File: config.mk
export PLATFORM = ihp-sg13g2
export DESIGN_NAME = sr_pulse_gen
export DESIGN_NICKNAME = d
export VERILOG_FILES = /design/src/rtl/sr_pulse_gen.sv
export SDC_FILE = /design/constraint.sdc
export NUM_CORES = 1
export LEC_CHECK = 0
export ABC_AREA = 0
export BUFFER_PORTS_ARGS = -buffer_cell sg13g2_buf_2
export CELL_PAD_IN_SITES_DETAIL_PLACEMENT = 0
export CELL_PAD_IN_SITES_GLOBAL_PLACEMENT = 1
export CORE_AREA = 25 25 88 91
export CTS_BUF_LIST = sg13g2_buf_2 sg13g2_buf_4 sg13g2_buf_8
export DETAILED_ROUTE_END_ITERATION = 16
export DIE_AREA = 0 0 113 116
export PLACE_DENSITY = 0.57
export SYNTH_ARGS = -nofsm -noshare
export SYNTH_HDL_FRONTEND = slang
export SYNTH_SLANG_ARGS = --single-unit
File: constraint.sdc
create_clock -name clk -period 2.01 [get_ports clk]
set_clock_uncertainty 0.05 [all_clocks]
set_input_delay 0 -clock clk [delete_from_list [all_inputs] [get_ports clk]]
set_output_delay 0 -clock clk [all_outputs]
set_load 0.01 [all_outputs]
File: src/rtl/sr_pulse_gen.sv
// Debounced set/reset pulse generator: two bouncing buttons in, one-cycle S/R pulses out.
// Latency DEBOUNCE+2 edges from first clean sample; no backpressure; define SR_CONFLICT_EN for the conflict output.
module sr_pulse_gen #(
    parameter int DEBOUNCE = 4,
    parameter int CNT_W    = $clog2(DEBOUNCE) + 1
) (
    input  logic clk,
    input  logic rst_n,
    input  logic btn_set,
    input  logic btn_rst,
    output logic S,
    output logic R
`ifdef SR_CONFLICT_EN
    ,
    output logic conflict
`endif
);

    typedef enum logic [1:0] {
        IDLE   = 2'd0,
        ARM    = 2'd1,
        HELD   = 2'd2,
        DISARM = 2'd3
    } state_t;

    localparam logic [CNT_W-1:0] CNT_MAX = CNT_W'(DEBOUNCE);
    localparam logic [CNT_W-1:0] CNT_ONE = CNT_W'(1);

    // Channel 0 is set, channel 1 is reset.
    logic [1:0]       sync1_q, sync1_d;
    logic [1:0]       sync2_q, sync2_d;
    state_t           state_q [2];
    state_t           state_d [2];
    logic [CNT_W-1:0] cnt_q   [2];
    logic [CNT_W-1:0] cnt_d   [2];
    logic [1:0]       pulse;
    logic             s_q, s_d;
    logic             r_q, r_d;
    logic             conflict_q, conflict_d;

    always_comb begin
        sync1_d = {btn_rst, btn_set};
        sync2_d = sync1_q;
        pulse   = 2'b00;
        for (int i = 0; i < 2; i++) begin
            state_d[i] = state_q[i];
            cnt_d[i]   = cnt_q[i];
            case (state_q[i])
                IDLE: begin
                    if (sync2_q[i]) begin
                        state_d[i] = ARM;
                        cnt_d[i]   = CNT_ONE;
                    end
                end
                ARM: begin
                    if (!sync2_q[i]) begin
                        state_d[i] = IDLE;
                        cnt_d[i]   = '0;
                    end else if (cnt_q[i] == CNT_MAX) begin
                        state_d[i] = HELD;
                        cnt_d[i]   = '0;
                        pulse[i]   = 1'b1;
                    end else begin
                        cnt_d[i] = cnt_q[i] + CNT_ONE;
                    end
                end
                HELD: begin
                    if (!sync2_q[i]) begin
                        state_d[i] = DISARM;
                        cnt_d[i]   = CNT_ONE;
                    end
                end
                DISARM: begin
                    if (sync2_q[i]) begin
                        state_d[i] = HELD;
                        cnt_d[i]   = '0;
                    end else if (cnt_q[i] == CNT_MAX) begin
                        state_d[i] = IDLE;
                        cnt_d[i]   = '0;
                    end else begin
                        cnt_d[i] = cnt_q[i] + CNT_ONE;
                    end
                end
                default: begin
                    state_d[i] = IDLE;
                    cnt_d[i]   = '0;
                end
            endcase
        end
        // Reset wins a same-cycle collision; the set pulse is dropped outright.
        r_d        = pulse[1];
        s_d        = pulse[0] & ~pulse[1];
        conflict_d = pulse[0] & pulse[1];
    end

    always_ff @(posedge clk or negedge rst_n) begin
        if (!rst_n) begin
            sync1_q    <= '0;
            sync2_q    <= '0;
            state_q[0] <= IDLE;
            state_q[1] <= IDLE;
            cnt_q[0]   <= '0;
            cnt_q[1]   <= '0;
            s_q        <= 1'b0;
            r_q        <= 1'b0;
            conflict_q <= 1'b0;
        end else begin
            sync1_q    <= sync1_d;
            sync2_q    <= sync2_d;
            state_q[0] <= state_d[0];
            state_q[1] <= state_d[1];
            cnt_q[0]   <= cnt_d[0];
            cnt_q[1]   <= cnt_d[1];
            s_q        <= s_d;
            r_q        <= r_d;
            conflict_q <= conflict_d;
        end
    end

    assign S = s_q;
    assign R = r_q;
`ifdef SR_CONFLICT_EN
    assign conflict = conflict_q;
`else
    logic unused_conflict;
    assign unused_conflict = conflict_q;
`endif

endmodule

==> impl_metrics.toml, run 1 <==
[final_layout]
area_delta_synth_final_pct = 11.2
final_layout_size_suffix_gt1_share_pct = 16.7
multi_input_gate_area_in_the_final_layout_um2 = 421
final_cells = 72
fill_cells = 261
insertedDiodeCount = 0
final-seq-area_um2 = 784
final_net_count = 78
postLayoutCellArea_um2 = 1360

[cts]
cts_post_setup_buffers_inserted = 0
cts.sinks = 16
tritoncts.num_buffers = 5
worstSkewPairLatency_ns = 0.17
cts_repair_resize_count = 0
tritoncts = "built"
cts-hold-fix-buffers = 2
cts_max_level = 2
cts.path.max_buffers = 2
root_buffer = "buf_2"
cts.clk_slew.worst_paths_ns = 0.05

[die]
placementRows = 17
die_height_um = 116
tapcell.inserted = 0
overall_die_area_um2 = 13100
initial_core_util_pct = 30.6
floorplan.core_area_um2 = 4010
pin_count = 6
dieWidth_um = 113

[timing]
worst_slew_margin_rel_pct = 90.6
finalCritPeriodShare_pct = 46.7
fin_tns_setup_ns = 0
transition_at_the_pin_with_the_smallest_max_transition_slack_ns = 0.237
timing.final.max_slew_violations = 0
final_period_minus_worst_setup_slack_ns = 0.939
fanout_violations = 0
grt_setup_unrepaired = "false"
finalHoldViolCount = 0
setup_viol_count_final = 0
achievable-frequency_mhz = 1060

[routing]
wl_per_cell_um = 21.5
initialDrtViolationCount = 16
dr_total_vias = 436
routed_via_density = 6.06
detail_route.drc_violations = 0
total_wirelength_of_the_detailed_routed_design_mm = 1.55
first_pass_iters = 4
antenna_left = 0

[logic_synthesis]
number_of_register_bits_inferred_by_synthesis = 16
synthesis.area_per_instance_um2 = 21.1
synth-compound-area-share_pct = 5.77
post_synth_inst_count = 58
largest_family_of_logic_cells_by_synthesized_area = "simple AND/OR/NAND/NOR gates"
synth-seq-area-share_pct = 63.9
top_post_synthesis_cells_by_area = "dfrbpq_1 64%, mux2_1 4.4%, xor2_1 3.6%, and2_1 3.0%, nand2b_1 3.0%"
synth.distinct_cells = 21
syn_area_um2 = 1230
synthSimpleGateAreaFrac_pct = 17.8
post_synth_xor_area_fraction_pct = 4.73
synthMuxAreaShare_pct = 6.07
post-synth-top-area-fraction_pct = 63.9
synth_largest_area_cell = "dfrbpq_1"
mappedNetlistNets = 62
synth_warnings = 1

[power]
share_clk_of_total_power_pct = 12.6
total_leakage_power_nw = 171
share_comb_of_total_power_pct = 20.2
net-switching-power_mw = 0.189
sequentialPowerShare_pct = 67.2
power_per_cell_area_nw_per_um2 = 651
p_int_mw = 0.699
total_power_mw = 0.888
switching_share_pct = 21.3
ir_drop_uv = 2560

[placement]
buffer_ports.inserted = 5
place_inst = 65
dp_hpwl_mm = 1.14
final_replace_weighted_congestion = 0.474
place_area_um2 = 1290

[critical_path]
critical_path.cell_chain = "xor2_1, mux2_2, o21ai_1"
slowest_stage = "xor2_1"
crit_cells = 3
setup.worst_path.end_class = "flop"
cpPeakStageDelay_ns = 0.24
cp_num_buf_inv = 0
worst-endpoint-required_ns = 2.01
critical_path.top_delay_family = "XOR/XNOR gates"
crit_path_max_fanout = 6
start_kind = "flop"
arrival_ns = 0.94
timing.reg2reg.worst_path_depth = 3
setup.worst_path.class = "reg -> reg"

[min_path]
holdPathStages = 0
worst_hold_path_type = "reg -> reg"

[global_route]
number_of_global_route_vias_before_repair = 452
grt_overflow = 0
first_pass_grt_wire_length_mm = 2.57
gr-usage-all-layers_pct = 1.92
largest_net_degree_at_the_start_of_global_routing = 9
initial_antenna_violation_count = 0

[run]
max_cap_violation_count = 0

[run_status]
status = "completed"
## synthesized netlist by cell type
library cell,instances
nor2b_2,1
mux2_2,1
nor4_1,2
xnor2_1,1
nor2_1,1
xor2_1,3
inv_1,4
and3_1,1
o21ai_1,3
or2_1,1
nand3b_1,1
nand2_1,2
nand3_1,2
nor2b_1,1
a21oi_1,2
nand2b_1,4
a21o_1,2
dfrbpq_1,16
mux2_1,3
nor3_1,3
and2_1,4
## per-layer routing
metal | vias up | routed length (um) | GRT usage (%)
Metal1 | 236 | - | -
Metal3 | 2 | 740 | 3.16
Metal5 | - | 0 | 0
Metal2 | 198 | 803 | 4.64
Metal4 | 0 | 6 | 0
## power groups by stage
stage	clock network (mW)	logic (mW)	registers, mW
6_report	0.112	0.179	0.596
3_3_place_gp	0	0.178	0.602
4_1_cts	0.118	0.181	0.597
3_5_place_dp	0	0.178	0.602
2_1_floorplan	0	0.149	0.590
5_1_grt	0.132	0.200	0.606
## state kept, by name (all words and copies together), names as in the netlist
signal and flops:
cnt_q 6, state_q 4, sync1_q 2, sync2_q 2, R 1, S 1
## stage by stage
stage	setup WS [ns]	util, %	hold WS (ns)
CTS	1.06	34.0	0.147
global route	0.981	34.0	0.153
finish	1.07	34.0	0.146
detailed placement	1.08	32.1	0.0420
floorplan	1.17	-	-0.0178
global placement	1.11	32.1	0.0421
## cell usage in the layout, fill, tap and decap left out, types with 2 or more instances in the layout
cell,synthesis,final
nand3_1,2,2
dlygate4sd3_1,0,2
xor2_1,3,3
dfrbpq_1,16,16
buf_2,0,10
o21ai_1,3,3
buf_1,0,2
nand2_1,2,2
nor4_1,2,2
a21oi_1,2,2
a21o_1,2,2
nor3_1,3,3
and2_1,4,4
mux2_1,3,3
nand2b_1,4,4
inv_1,4,4
## final cells by class
| type | instances | area share (%) |
|---|---|---|
| clock buffer | 5 | 3.32 |
| inverter | 4 | 1.60 |
| multi-input combinational | 38 | 30.9 |
| sequential | 16 | 57.4 |
| timing repair buffer | 9 | 6.78 |
## cells by family (layout without fill, tap and decap cells)
family | Yosys count | after routing
compound gates | 7 | 7
simple gates | 23 | 23
buf+inv | 4 | 18
xor+xnor | 4 | 4
mux | 4 | 4
flops | 16 | 16
## worst paths after layout
check | from | to | slack (ns)
worst max-delay path | state_q[3] | cnt_q[4] | 1.07
worst min-delay path | sync1_q[0] | sync2_q[0] | 0.15
worst max register to register | state_q[3] | cnt_q[4] | 1.07
worst min register to register | sync1_q[0] | sync2_q[0] | 0.15
max in group asynchronous | rst_n | R | 1.68
min in group asynchronous | rst_n | sync2_q[1] | 0.18
Power figures use the tool's default switching activity.
==> inputs of run 2 (changes only) <==
- ABC_AREA: 0 -> 1
- PLACE_DENSITY: 0.57 -> 0.59
- clock period: 2.01 -> 1 ns (I/O delays scaled with it)
==> run 2 against run 1 <==
  * Synthesized cell count grew 24%
  * Sequential share of layout area shrank 1.8 points
  * Critical path type unchanged
  * Critical path depth rose by 2
  * Non-clock buffer count is 1 higher
  * Worst setup slack got worse by 0.87 ns
  * Clock power is 110% higher
  * Power increased by 110%
  * Critical endpoint is now S
  * First-iteration DRC count down 13%
  * Largest cell class unchanged
==> impl_metrics.toml, run 2 <==
[run_status]
status = "completed"

[timing]
finalHoldViolCount = 0
worst_slew_margin_rel_pct = 91.6
grt_setup_unrepaired = "false"
timing.final.max_slew_violations = 0
achievable-frequency_mhz = 1250
transition_at_the_pin_with_the_smallest_max_transition_slack_ns = 0.211
setup_viol_count_final = 0
timing.hold.ws_ns = 0.148
finalCritPeriodShare_pct = 80.2
final_period_minus_worst_setup_slack_ns = 0.802
layout_setup_ws_ns = 0.198
fin_tns_setup_ns = 0
fanout_violations = 0

[logic_synthesis]
synthMuxAreaShare_pct = 0
number_of_register_bits_inferred_by_synthesis = 16
syn_area_um2 = 1260
synth-seq-area-share_pct = 62.4
synthesis.area_per_instance_um2 = 17.4
mappedNetlistNets = 76
netlist_top_cells_count = "19 x nand2_1, 16 x dfrbpq_1, 7 x inv_1"
post-synth-top-area-fraction_pct = 62.4
synth_largest_area_cell = "dfrbpq_1"
most_used_standard_cell_by_instance_count_after_synthesis = "nand2_1"
post_synth_inst_count = 72
synth-compound-area-share_pct = 3.61
top_post_synthesis_cells_by_area = "dfrbpq_1 62%, nand2_1 11%, nand3_1 4.3%, inv_1 3.0%, nand2b_1 2.9%"
dominantRegCellSynth = "dfrbpq_1"
synthSimpleGateAreaFrac_pct = 26.9
synth.distinct_cells = 15
synth_warnings = 1
largest_family_of_logic_cells_by_synthesized_area = "simple AND/OR/NAND/NOR gates"
post_synth_xor_area_fraction_pct = 2.31

[global_route]
grt_overflow = 0
largest_net_degree_at_the_start_of_global_routing = 9
number_of_global_route_vias_before_repair = 488
gr-usage-all-layers_pct = 2.07
first_pass_grt_wire_length_mm = 2.74
initial_antenna_violation_count = 0

[placement]
buffer_ports.inserted = 5
dp_worst_setup_slack_ns = 0.195
dp_hpwl_mm = 1.21
final_replace_weighted_congestion = 0.453

[die]
overall_die_area_um2 = 13100
initial_core_util_pct = 31.3
tapcell.inserted = 0
floorplan.core_area_um2 = 4010
placementRows = 17
pin_count = 6
die_height_um = 116
dieWidth_um = 113

[critical_path]
start_kind = "flop"
arrival_ns = 0.81
setup.worst_path.class = "reg -> reg"
setup.worst_path.end_class = "flop"
worst-endpoint-required_ns = 1.01
crit_path_max_fanout = 5

[routing]
wl_per_cell_um = 18.5
first_pass_iters = 4
detail_route.drc_violations = 0
total_wirelength_of_the_detailed_routed_design_mm = 1.61
initialDrtViolationCount = 14
dr_total_vias = 477
antenna_left = 0
routed_via_density = 5.48

[cts]
tritoncts.num_buffers = 5
tritoncts = "built"
root_buffer = "buf_2"
worstSkewPairLatency_ns = 0.18
cts_repair_resize_count = 0
cts.clk_slew.worst_paths_ns = 0.05
cts.path.max_buffers = 2
cts.sinks = 16
cts_max_level = 2

[power]
total_leakage_power_nw = 167
ir_drop_uv = 11900
power_per_cell_area_nw_per_um2 = 1290
total_power_mw = 1.82

[final_layout]
layout.cells.most_common_list = "19 x nand2_1, 16 x dfrbpq_1, 10 x buf_2, 7 x inv_1, 6 x nand3_1"
insertedDiodeCount = 0
final-seq-area_um2 = 784
largest_reg_flops = 6
area_delta_synth_final_pct = 12.3
finalCoreUtilization_pct = 35.2
layout_commonest_cell = "nand2_1"
fill_cells = 263
multi_input_gate_area_in_the_final_layout_um2 = 412
final_net_count = 93
max_flop_register = "cnt_q"
biggestRegsByFlops = "cnt_q x6, state_q x4"
final_layout_size_suffix_gt1_share_pct = 18.4

[run]
max_cap_violation_count = 0

[min_path]
worst_hold_path_type = "reg -> reg"
==> run 2: where the power goes <==
part | total (mW) | internal, mW | switching (mW)
Combinational | 0.364 | 0.170 | 0.195
Clock | 0.235 | 0.0988 | 0.136
Sequential | 1.22 | 1.12 | 0.106
==> run 2: through the flow <==
stage | cells | area, um^2
after floorplan | 72 | 1260
after global placement | 79 | 1320
after detailed placement | 79 | 1320
after CTS | 87 | 1410
after global routing | 87 | 1410
final | 87 | 1410
==> run 2: timing repair <==
item,CTS,global route
endpoints found under the hold margin,3,0
hold buffers,3,0
setup buffers,0,0
==> run 2: critical path, cell delays in order (launching register included) <==
cell	delay (ns)
dfrbpq_1	0.22
inv_4	0.04
nand2_2	0.06
nor3_2	0.15
nand3_1	0.10
nor2_1	0.06
==> run 2: metal layers <==
| layer | routed length, um | GRT usage, % |
|---|---|---|
| Metal5 | 0 | 0 |
| Metal2 | 917 | 5.06 |
| Metal4 | 23 | 0 |
| Metal3 | 665 | 3.36 |
==> run 2: cell type report <==
| class | instances | share of cell area (%) |
|---|---|---|
| sequential | 16 | 55.6 |
| multi-input combinational | 47 | 29.2 |
| timing repair buffer | 10 | 7.72 |
| inverter | 9 | 4.25 |
| clock buffer | 5 | 3.22 |
==> run 2: worst paths after layout <==
| path | start | endpoint | slack, ns | cells after the start |
|---|---|---|---|---|
| max | cnt_q[3] | S | 0.20 | 5 |
| min | sync1_q[1] | sync2_q[1] | 0.15 | 0 |
| max reg2reg | cnt_q[3] | S | 0.20 | 5 |
| min reg2reg | sync1_q[1] | sync2_q[1] | 0.15 | 0 |
| max in group asynchronous | rst_n | R | 0.33 | 3 |
| min in group asynchronous | rst_n | state_q[0] | 0.30 | 2 |
==> run 2: cell families (layout without fill, tap and decap cells) <==
kind of cell / count (synthesis) / count (layout)
compound gates: 5 / 5
flops: 16 / 16
xor+xnor: 2 / 2
buf+inv: 9 / 24
simple gates: 40 / 40
